## src/rtl/fir_mac_sequencer.sv

```systemverilog
// Read-side FIR controller: pops one sample, runs a shared MAC over TAPS taps, then presents y[n] on valid/ready.
// Optional output saturation is built when FIR_SEQ_SAT_EN is defined; otherwise y is two's-complement wrapped.
module fir_mac_sequencer #(
    parameter int TAPS      = 64,
    parameter int DW        = 16,
    parameter int AW        = 6,
    parameter int OUT_SHIFT = 15
) (
    input  logic          clk,
    input  logic          rstn,
    input  logic          fifo_empty,
    output logic          fifo_rd,
    input  logic [DW-1:0] fifo_rdata,
    output logic [AW-1:0] coef_addr,
    input  logic [DW-1:0] coef_data,
    output logic [DW-1:0] out_data,
    output logic          out_valid,
    input  logic          out_ready,
    output logic          busy
);
    localparam logic [2:0] S_IDLE  = 3'd0;
    localparam logic [2:0] S_FETCH = 3'd1;
    localparam logic [2:0] S_LOAD  = 3'd2;
    localparam logic [2:0] S_MAC   = 3'd3;
    localparam logic [2:0] S_OUT   = 3'd4;
    localparam int ACCW = 2*DW + AW;

    logic [2:0]               state;
    logic [AW-1:0]            wr_ptr;
    logic [AW-1:0]            k;
    logic [AW-1:0]            rd_idx;
    logic signed [DW-1:0]     dline [TAPS];
    logic signed [DW-1:0]     x_tap;
    logic signed [2*DW-1:0]   prod;
    logic signed [ACCW-1:0]   acc;
    logic signed [ACCW-1:0]   acc_nxt;
    logic [DW-1:0]            y_out;

    // wr_ptr points at the newest sample while MAC runs, so k walks back in time.
    assign rd_idx  = wr_ptr - k;
    assign x_tap   = dline[rd_idx];
    assign prod    = (2*DW)'($signed(coef_data)) * (2*DW)'(x_tap);
    assign acc_nxt = acc + ACCW'(prod);

`ifdef FIR_SEQ_SAT_EN
    localparam logic signed [ACCW-1:0] Y_MAX = {{(ACCW-DW+1){1'b0}}, {(DW-1){1'b1}}};
    localparam logic signed [ACCW-1:0] Y_MIN = {{(ACCW-DW+1){1'b1}}, {(DW-1){1'b0}}};
    logic signed [ACCW-1:0] y_full;

    assign y_full = acc_nxt >>> OUT_SHIFT;

    always_comb begin
        y_out = y_full[DW-1:0];
        if (y_full > Y_MAX)
            y_out = Y_MAX[DW-1:0];
        else if (y_full < Y_MIN)
            y_out = Y_MIN[DW-1:0];
    end
`else
    assign y_out = DW'(acc_nxt >>> OUT_SHIFT);
`endif

    assign fifo_rd   = (state == S_FETCH) && !fifo_empty;
    assign coef_addr = (state == S_MAC) ? k : '0;
    assign out_valid = (state == S_OUT);
    assign busy      = (state != S_IDLE);

    always_ff @(posedge clk) begin
        if (!rstn) begin
            state    <= S_IDLE;
            wr_ptr   <= '0;
            k        <= '0;
            acc      <= '0;
            out_data <= '0;
            for (int i = 0; i < TAPS; i++)
                dline[i] <= '0;
        end else begin
            case (state)
                S_IDLE:  state <= S_FETCH;
                S_FETCH: if (!fifo_empty) state <= S_LOAD;
                S_LOAD: begin
                    dline[wr_ptr] <= $signed(fifo_rdata);
                    acc           <= '0;
                    k             <= '0;
                    state         <= S_MAC;
                end
                S_MAC: begin
                    acc <= acc_nxt;
                    k   <= k + AW'(1);
                    if (k == AW'(TAPS-1)) begin
                        wr_ptr   <= wr_ptr + AW'(1);
                        out_data <= y_out;
                        state    <= S_OUT;
                    end
                end
                S_OUT:   if (out_ready) state <= S_IDLE;
                default: state <= S_IDLE;
            endcase
        end
    end
endmodule
```

## config.mk

```make
export PLATFORM = asap7
export DESIGN_NAME = fir_mac_sequencer
export DESIGN_NICKNAME = d
export VERILOG_FILES = /design/src/rtl/fir_mac_sequencer.sv
export SDC_FILE = /design/constraint.sdc
export NUM_CORES = 2
export LEC_CHECK = 0
export ABC_AREA = 1
export BUFFER_PORTS_ARGS = -buffer_cell BUFx2_ASAP7_75t_R
export CAP_MARGIN = 20
export CORE_UTILIZATION = 35
export CORNER = TC
export CTS_CLUSTER_SIZE = 10
export DETAILED_ROUTE_END_ITERATION = 10
export GPL_ROUTABILITY_DRIVEN = 0
export PLACE_DENSITY = 0.52
export SLEW_MARGIN = 20
export SYNTH_ARGS = -nofsm -noshare
export SYNTH_HDL_FRONTEND = slang
export SYNTH_SLANG_ARGS = --single-unit
```

## constraint.sdc

```tcl
# times in ps, capacitances in fF
create_clock -name clk -period 2180 [get_ports clk]
set_input_delay 545 -clock clk [delete_from_list [all_inputs] [get_ports clk]]
set_output_delay 545 -clock clk [all_outputs]
set_load 2 [all_outputs]
```

## asap7_excerpts/config.mk

```make
# Excerpt of asap7/config.mk
# A value set with ?= is a default, which the design's own settings replace.
export DONT_USE_CELLS          = *x1p*_ASAP7* *xp*_ASAP7*
export DONT_USE_CELLS          += SDF* ICG*
export MIN_ROUTING_LAYER       ?= M2
export MIN_CLK_ROUTING_LAYER   ?= M4
export MAX_ROUTING_LAYER       ?= M7
```

## asap7_excerpts/tech.lef

```lef
# Excerpt of asap7/lef/asap7_tech_1x_201209.lef
LAYER M1
  TYPE ROUTING ;
  DIRECTION VERTICAL ;
  PITCH 0.036 ;
  WIDTH 0.018 ;
END M1
LAYER M2
  TYPE ROUTING ;
  DIRECTION HORIZONTAL ;
  WIDTH 0.018 ;
  PITCH 0.045 0.036 ;
END M2
LAYER M3
  TYPE ROUTING ;
  DIRECTION VERTICAL ;
  PITCH 0.036 ;
  WIDTH 0.018 ;
END M3
LAYER M4
  TYPE ROUTING ;
  DIRECTION HORIZONTAL ;
  PITCH 0.048 ;
  WIDTH 0.024 ;
END M4
LAYER M5
  TYPE ROUTING ;
  DIRECTION VERTICAL ;
  PITCH 0.048 ;
  WIDTH 0.024 ;
END M5
LAYER M6
  TYPE ROUTING ;
  DIRECTION HORIZONTAL ;
  PITCH 0.064 ;
  WIDTH 0.032 ;
END M6
LAYER M7
  TYPE ROUTING ;
  DIRECTION VERTICAL ;
  PITCH 0.064 ;
  WIDTH 0.032 ;
  TYPE ROUTING ;
  DIRECTION VERTICAL ;
END M7
# Excerpt of asap7/lef/asap7sc7p5t_28_R_1x_220121a.lef
SITE asap7sc7p5t
  CLASS CORE ;
  SIZE 0.054 BY 0.270 ;
END asap7sc7p5t
```

## asap7_excerpts/setRC.tcl

```tcl
# Excerpt of asap7/setRC.tcl
# Resistance in kohm and capacitance in fF, per um of wire. Final timing uses extracted values instead.
set_layer_rc -layer M2 -resistance 4.62311E-02 -capacitance 1.84542E-01
set_layer_rc -layer M3 -resistance 3.63251E-02 -capacitance 1.53955E-01
set_layer_rc -layer M4 -resistance 2.03083E-02 -capacitance 1.89434E-01
set_layer_rc -layer M5 -resistance 1.93005E-02 -capacitance 1.71593E-01
set_layer_rc -layer M6 -resistance 1.18619E-02 -capacitance 1.76146E-01
set_layer_rc -layer M7 -resistance 1.25311E-02 -capacitance 1.47030E-01
set_wire_rc -signal -resistance 3.23151E-02 -capacitance 1.73323E-01
set_wire_rc -clock -resistance 5.13971E-02 -capacitance 1.44549E-01
```

## asap7_excerpts/cells.lib

```liberty
/* Parts of the Liberty data used for synthesis and timing (excerpt, values as in the source). It
   holds, for a selection of cell families, the type with the most total area after synthesis. Some
   cells of the worst setup path after synthesis are included. Delay tables are given for some arcs
   of that path. Where several tables fit an arc's edges, the slowest sets its delay; tables that
   set no delay on this path are left out. The other tables are samples, cut to their first index
   points. All files have the units and conditions of the first. Other cells, attributes and tables
   are omitted. */
/* asap7/lib/NLDM/asap7sc7p5t_AO_RVT_TT_nldm_211120.lib.gz */
library (asap7sc7p5t_AO_RVT_TT_nldm_211120) {
  delay_model : table_lookup;
  capacitive_load_unit (1,ff);
  leakage_power_unit : "1pW";
  time_unit : "1ps";
  voltage_unit : "1V";
  input_threshold_pct_fall : 50;
  input_threshold_pct_rise : 50;
  nom_temperature : 25;
  nom_voltage : 0.7;
  output_threshold_pct_fall : 50;
  output_threshold_pct_rise : 50;
  slew_lower_threshold_pct_fall : 10;
  slew_lower_threshold_pct_rise : 10;
  slew_upper_threshold_pct_fall : 90;
  slew_upper_threshold_pct_rise : 90;
  operating_conditions (PVT_0P7V_25C) {
    process : 1;
    temperature : 25;
    voltage : 0.7;
  }
  power_lut_template (power_template_7x7_x1) {
    variable_1 : input_transition_time;
    variable_2 : total_output_net_capacitance;
  }
  cell (AO32x1_ASAP7_75t_R) {
    area : 0.11664;
    leakage_power () {
      value : 118.948;
    }
    pin (Y) {
      direction : output;
      function : "(A1 * A2 * A3) + (B1 * B2)";
      internal_power () {
        related_pin : "B2";
        when : "(!A1 * !A2 * !A3 * B1)";
        rise_power (power_template_7x7_x1) {
          index_1 ("5, 10, 20");
          index_2 ("0.72, 1.44, 2.88");
          values ( \
            "0.102733, 0.106459, 0.110298", \
            "0.100209, 0.103892, 0.107828", \
            "0.0963359, 0.0990869, 0.101996" \
          );
        }
      }
    }
    pin (A1) {
      direction : input;
      capacitance : 0.502399;
      rise_capacitance : 0.498511;
      fall_capacitance : 0.502399;
    }
    pin (A2) {
      direction : input;
      capacitance : 0.416872;
      rise_capacitance : 0.416872;
      fall_capacitance : 0.413182;
    }
    pin (A3) {
      direction : input;
      capacitance : 0.465327;
      rise_capacitance : 0.465327;
      fall_capacitance : 0.461051;
    }
    pin (B1) {
      direction : input;
      capacitance : 0.443051;
      rise_capacitance : 0.443051;
      fall_capacitance : 0.443037;
    }
    pin (B2) {
      direction : input;
      capacitance : 0.401133;
      rise_capacitance : 0.401133;
      fall_capacitance : 0.395474;
    }
  }
}
/* asap7/lib/NLDM/asap7sc7p5t_INVBUF_RVT_TT_nldm_220122.lib.gz */
library (asap7sc7p5t_INVBUF_RVT_TT_nldm_211120) {
  cell (INVx1_ASAP7_75t_R) {
    area : 0.04374;
    leakage_power () {
      value : 51.1588;
    }
    pin (Y) {
      direction : output;
      function : "!A";
    }
    pin (A) {
      direction : input;
      capacitance : 0.619928;
      rise_capacitance : 0.619928;
      fall_capacitance : 0.619647;
    }
  }
}
/* asap7/lib/NLDM/asap7sc7p5t_OA_RVT_TT_nldm_211120.lib.gz */
library (asap7sc7p5t_OA_RVT_TT_nldm_211120) {
  cell (OA21x2_ASAP7_75t_R) {
    area : 0.10206;
    leakage_power () {
      value : 177.822;
    }
    pin (Y) {
      direction : output;
      function : "(A1 * B) + (A2 * B)";
    }
    pin (A1) {
      direction : input;
      capacitance : 0.554684;
      rise_capacitance : 0.547145;
      fall_capacitance : 0.554684;
    }
    pin (A2) {
      direction : input;
      capacitance : 0.584891;
      rise_capacitance : 0.583924;
      fall_capacitance : 0.584891;
    }
    pin (B) {
      direction : input;
      capacitance : 0.572654;
      rise_capacitance : 0.572654;
      fall_capacitance : 0.565111;
    }
  }
}
/* asap7/lib/NLDM/asap7sc7p5t_SEQ_RVT_TT_nldm_220123.lib */
library (asap7sc7p5t_SEQ_RVT_TT_nldm_220123) {
  power_lut_template (passive_power_template_7x1) {
    variable_1 : input_transition_time;
  }
  cell (DFFHQNx1_ASAP7_75t_R) {
    area : 0.2916;
    leakage_power () {
      value : 229.737;
    }
    pin (QN) {
      direction : output;
      function : "IQN";
    }
    pin (CLK) {
      direction : input;
      capacitance : 0.474736;
      rise_capacitance : 0.474467;
      fall_capacitance : 0.474736;
      internal_power () {
        when : "(!D * !QN)";
        fall_power (passive_power_template_7x1) {
          index_1 ("5, 10");
          values ( \
            "0.573837, 0.570405" \
          );
        }
      }
    }
    pin (D) {
      direction : input;
      capacitance : 0.558822;
      rise_capacitance : 0.558822;
      fall_capacitance : 0.555706;
    }
    ff (IQN,IQNN) {
      clocked_on : "CLK";
      next_state : "!D";
    }
  }
}
/* asap7/lib/NLDM/asap7sc7p5t_SIMPLE_RVT_TT_nldm_211120.lib.gz */
library (asap7sc7p5t_SIMPLE_RVT_TT_nldm_211120) {
  lu_table_template (delay_template_7x7_x1) {
    variable_1 : input_net_transition;
    variable_2 : total_output_net_capacitance;
  }
  cell (AND2x2_ASAP7_75t_R) {
    area : 0.08748;
    pin (Y) {
      direction : output;
      function : "(A * B)";
      timing () {
        related_pin : "B";
        timing_sense : positive_unate;
        timing_type : combinational;
        cell_rise (delay_template_7x7_x1) {
          index_1 ("5, 10, 20, 40, 80, 160, 320");
          index_2 ("1.44, 2.88, 5.76, 11.52, 23.04, 46.08, 92.16");
          values ( \
            "19.3874, 22.9997, 29.2926, 41.028, 63.9819, 109.645, 200.823", \
            "21.042, 24.6474, 30.9179, 42.684, 65.5665, 111.298, 202.421", \
            "24.0901, 27.6689, 33.958, 45.7099, 68.6626, 114.338, 205.529", \
            "29.1856, 32.8519, 39.2134, 50.9233, 73.883, 119.549, 210.757", \
            "35.9253, 39.6315, 46.0417, 57.8838, 80.9535, 126.654, 217.862", \
            "44.7857, 48.6958, 55.1477, 66.9493, 90.0904, 136.087, 227.247", \
            "55.5272, 59.9823, 66.7524, 78.5316, 101.355, 147.208, 238.648" \
          );
        }
      }
    }
    pin (A) {
      direction : input;
      capacitance : 0.483326;
      rise_capacitance : 0.483326;
      fall_capacitance : 0.470103;
    }
    pin (B) {
      direction : input;
      capacitance : 0.526322;
      rise_capacitance : 0.526025;
      fall_capacitance : 0.526322;
    }
  }
  cell (FAx1_ASAP7_75t_R) {
    area : 0.20412;
    leakage_power () {
      value : 212.189;
    }
    pin (CON) {
      direction : output;
      function : "(!A * !B) + (!A * !CI) + (!B * !CI)";
    }
    pin (SN) {
      direction : output;
      function : "(A * B * !CI) + (A * !B * CI) + (!A * B * CI) + (!A * !B * !CI)";
    }
    pin (A) {
      direction : input;
      capacitance : 1.82696;
      rise_capacitance : 1.82329;
      fall_capacitance : 1.82696;
    }
    pin (B) {
      direction : input;
      capacitance : 1.99671;
      rise_capacitance : 1.99586;
      fall_capacitance : 1.99671;
    }
    pin (CI) {
      direction : input;
      capacitance : 1.49446;
      rise_capacitance : 1.4923;
      fall_capacitance : 1.49446;
    }
  }
  cell (XOR2x2_ASAP7_75t_R) {
    area : 0.16038;
    pin (Y) {
      direction : output;
      function : "(A * !B) + (!A * B)";
      timing () {
        related_pin : "B";
        timing_sense : negative_unate;
        timing_type : combinational;
        when : "A";
        cell_rise (delay_template_7x7_x1) {
          index_1 ("5, 10, 20, 40, 80, 160, 320");
          index_2 ("1.44, 2.88, 5.76, 11.52, 23.04, 46.08, 92.16");
          values ( \
            "32.5345, 36.3248, 42.84, 54.7157, 77.7193, 123.356, 214.509", \
            "34.2749, 38.0655, 44.5554, 56.4433, 79.4343, 125.095, 216.234", \
            "37.7394, 41.5295, 48.0387, 59.902, 82.9035, 128.555, 219.702", \
            "43.6157, 47.4716, 53.9766, 65.8144, 88.7999, 134.452, 225.6", \
            "52.0016, 55.7896, 62.2897, 74.1808, 97.1982, 142.854, 233.986", \
            "63.9462, 67.7605, 74.2719, 86.1931, 109.219, 154.952, 246.014", \
            "81.2097, 85.0174, 91.5746, 103.507, 126.559, 172.199, 263.328" \
          );
        }
      }
    }
    pin (A) {
      direction : input;
      capacitance : 0.920837;
      rise_capacitance : 0.839147;
      fall_capacitance : 0.920837;
    }
    pin (B) {
      direction : input;
      capacitance : 0.972031;
      rise_capacitance : 0.972031;
      fall_capacitance : 0.964337;
    }
  }
}
```

The excerpt's cells in the synthesized netlist
instances and area
  cell                           number  area (um^2)
  DFFHQNx1                       1,086   316.678
  AO32x1                         1,020   118.973
  INVx1                          1,638   71.646
  OA21x2                         542     55.317
  FAx1                           261     53.275
  XOR2x2                         111     17.802
  AND2x2                         171     14.959
  types not in the excerpt (31)  2,836   266.683
  total                          7,665   915.332

Cell delays on the worst setup path before layout
Ideal clock, no wire load.

start of the path
  kind = in2reg
  input arrival = 545.0 ps

arc by arc
  cell     timing arc  edges         slew at the input (ps)  load (fF)  arc delay (ps)  output arrival (ps)
  BUFx2    A -> Y      rise -> rise  0.0                     5.90       25.0            570.0
  BUFx2    A -> Y      rise -> rise  29.5                    5.00       32.6            602.6
  AND2x2   A -> Y      rise -> rise  26.0                    2.03       25.8            628.4
  INVx1    A -> Y      rise -> fall  15.0                    0.58       8.4             636.7
  OA21x2   A2 -> Y     fall -> fall  8.3                     1.94       25.8            662.6
  XOR2x2   A -> Y      fall -> rise  13.0                    8.10       49.9            712.5
  INVx1    A -> Y      rise -> fall  40.8                    2.00       20.6            733.1
  FAx1     B -> SN     fall -> fall  22.8                    3.83       100.7           833.8
  FAx1     CI -> CON   fall -> rise  80.0                    2.87       60.1            893.9
  INVx1    A -> Y      rise -> fall  80.1                    2.23       28.9            922.8
  AOI21x1  B -> Y      fall -> rise  32.7                    1.95       23.6            946.4
  NOR2x1   A -> Y      rise -> fall  28.9                    0.92       16.6            963.0
  XOR2x2   A -> Y      fall -> rise  16.4                    1.82       36.9            999.8
  FAx1     A -> SN     rise -> fall  16.4                    1.83       62.1            1,061.9
  FAx1     A -> SN     fall -> fall  51.8                    1.92       73.0            1,134.9
  XOR2x2   B -> Y      fall -> rise  53.8                    1.15       45.7            1,180.6
  AND2x2   B -> Y      rise -> rise  12.5                    1.52       22.0            1,202.6
  AND2x2   B -> Y      rise -> rise  12.2                    1.15       21.0            1,223.6
  INVx1    A -> Y      rise -> fall  10.6                    0.52       7.2             1,230.8
  OA211x2  A2 -> Y     fall -> fall  6.7                     2.36       34.6            1,265.3
  AOI21x1  A1 -> Y     fall -> rise  18.8                    1.97       18.3            1,283.6
  NOR2x1   B -> Y      rise -> fall  24.6                    0.96       13.7            1,297.3
  AOI21x1  A2 -> Y     fall -> rise  15.3                    0.56       12.3            1,309.5

at the end point
  arrival = 1,309.5 ps
  data required time = 2,158.9 ps
  slack = 849.4 ps

==> flow_summary.yaml <==
floorplan:
  die_w_um: 53.14
  fp-row-count: 189
  start_util_pct: 35.11
  core_area_mm2: 0.002607
  die_area_mm2: 0.002824
  ios: 61
  chipHeight_um: 53.14
clocking:
  hold_buffers: 0
  cts_setup_buffers: 0
  cts_tree: "done"
  clkTransAtPathRegs_ps: 12
  clock-sinks: 1086
  clk_latency_ps: 114
  cts_resized: 0
  clockBufferDepth: 3
  numCtsBuffers: 119
  ctsRootBufferMaster: "BUFx16f"
  h-tree-depth: 3
global_route:
  grt_pass1_vias: 59498
  grt_util_all_layers_pct: 11.05
  grt_pass1_wl_um: 38350
  grt_max_degree: 136
  overflow: 0
pwr:
  powerDensity_mw_per_mm2: 2286
  seq_power_share_pct: 27.9
  peakVddDrop_v: 0.001648
  p_leak_nw: 923.4
  swShare_pct: 33.52
  p_sw_mw: 0.7283
  power.share.clock_pct: 36.7
  comb_power_share_pct: 35.4
  p_int_mw: 1.443
placement:
  placedCellCount: 7671
  io_buffers: 60
  placed_cell_area_um2: 890.8
  dp_hpwl_um: 16210
worst_setup_path:
  crit_top_cell: "AO21x1"
  max_stage_delay_ps: 108
  path_class: "reg2reg"
  setup.worst_path.start_class: "flop"
  r2r_start: "wr_ptr[0]"
  worstReg2RegEnd: "acc[30]"
  cp_max_fo: 73
  crit_end: "acc[30]"
  critPathSlowestCell: "FAx1"
  cp.required_ps: 2273
  ff2ff_setup_slack_ps: 594
  worstRegToRegCells: 34
  cp-startpoint: "wr_ptr[0]"
  critical_path_arrival_ps: 1678
  cp-end-kind: "flop"
final_layout:
  postLayoutCoreUtil_pct: 36.47
  finalInstanceArea_um2: 950.6
  area_growth_pct: 3.855
  final_layout_size_suffix_gt1_share_pct: 16.30
  num_antenna_cells: 0
  nets: 7534
  fin_cells: 7814
timing:
  finalHoldViolCount: 0
  finalCriticalPeriod_ps: 1586
  setup-violations-final: 0
  clock.fmax_mhz: 630.7
  fin_crit_sh_pct: 72.73
  skew_ps: 17.41
  whs_ps: 62.62
  tns_ps: 0
  tightest_slew_ps: 311.7
  maxSlewHeadroom_pct: 2.596
  rsz0062_at_grt: "no"
  slew_viol_final: 0
synthesis:
  syn_inst: 7665
  synth.most_common_cell: "INVx1"
  synthTopCellsByArea: "DFFHQNx1 35%, AO32x1 13%, INVx1 7.8%"
  syn_nets: 7962
  synth_async_sr_flop_share_pct: 0
  synthFlopType: "DFFHQNx1"
  synth-seq-cells: 1086
  synth.top_cell.area_share_pct: 34.60
  yosysWarnings: 1
  syn_area_um2: 915.3
  ys_seq_area_share_pct: 34.60
  synth_commonest_cells: "1638 x INVx1, 1086 x DFFHQNx1, 1020 x AO32x1"
  synth_area_leader_cell: "DFFHQNx1"
  avgSynthCellArea_um2: 0.1194
  ys_types: 38
drt:
  wire_per_inst_um: 3.443
  ant_nets: 0
  wl_um: 26900
  wl_m4_um: 2463
  top_layer: "M5"
  post-route-drc-count: 0
  drt-m2-wl_um: 10230
  drtPass1Iterations: 5
  viasPerCell: 8.813
  drt_iter0_drc: 1650
  m3_length_um: 13710
  routed-via-count: 68868
run:
  maxCapViolations: 0
hold_path:
  min_path_type: "reg2reg"
run_status:
  status: "completed"
layout by cell type, fill, tap and decap left out, types with 3 or more instances in the layout:
cell type,count
AO22x1,16
CKINVDCx20,3
OA211x2,6
XNOR2x2,30
BUFx10,4
OR4x1,3
AND4x1,5
BUFx6f,22
AOI211x1,17
OR3x1,83
MAJx2,6
FAx1,261
NAND3x1,14
DFFHQNx1,1086
NOR2x1,231
OAI22x1,5
BUFx24,118
NOR3x1,4
BUFx2,60
OR2x2,3
INVx2,8
NAND2x1,429
AO21x1,517
AO32x1,1020
BUFx16f,15
BUFx3,72
AOI21x1,411
XOR2x2,111
AND2x2,171
OA21x2,542
OAI21x1,235
AND3x1,85
INVx1,1635
stage by stage:
step	power (mW)	setup slack, ps
after floorplan	1.301	849.4
after global placement	1.391	642.2
after detailed placement	1.392	622.7
after CTS	2.179	609.1
after global routing	2.236	547.5
final	2.173	594.4
how the worst min path moves through the flow:
stage,from,endpoint,slack (ps),cells after the start
2_1_floorplan,dline[10][0],dline[10][0],61,2
3_3_place_gp,dline[5][15],dline[5][15],62,2
3_5_place_dp,dline[38][12],dline[38][12],63,2
4_1_cts,dline[18][10],dline[18][10],63,2
5_1_grt,dline[41][15],dline[41][15],64,2
6_report,dline[50][15],dline[50][15],63,2
metal layers:
layer,GRT usage (%),vias up
M2,26.23,39939
M6,0,0
M7,0,-
M5,1.642,0
M3,23.62,4290
M4,1.927,312
M1,-,24327
worst max-delay path, delay by kind of cell, from the launching register on:
family                     cells  cell delay (ps)
adders and majority gates      5              456
AOI/OAI and AO/OA             12              317
buffers and inverters          7              262
and+or+nand+nor                7              211
xor gates and xnor gates       3              145
DFF                            1               93
area by class of cell:
class                   count  area (um2)
well taps                 569       16.59
clock inverters             7       2.931
flip-flops and latches   1086       316.7
clock buffers             122       51.99
repair buffers            170       19.25
multi-input cells        4214       470.9
fillers                 12591        1656
inverters                1646       72.26
registers in the layout, indices dropped and copies added (netlist names):
name      count
dline      1024
acc          31
k             6
wr_ptr        6
state         3
out_data     16
logic make-up after synthesis:
group / synth area share (%)
buffers and inverters: 13.96
AO/OA/AOI/OAI: 33.00
AND/OR/NAND/NOR: 10.01
adder cells (fa/ha/maj): 5.906
flip-flops: 34.60
XOR/XNOR: 2.528
power groups by stage:
stage	registers (mW)	clock network [mW]	logic, mW
floorplan	0.621	0	0.680
global placement	0.623	0	0.768
detailed placement	0.623	0	0.769
CTS	0.607	0.801	0.770
global route	0.607	0.824	0.805
finish	0.607	0.797	0.768
Note: power is estimated with default switching activity, not from simulation.
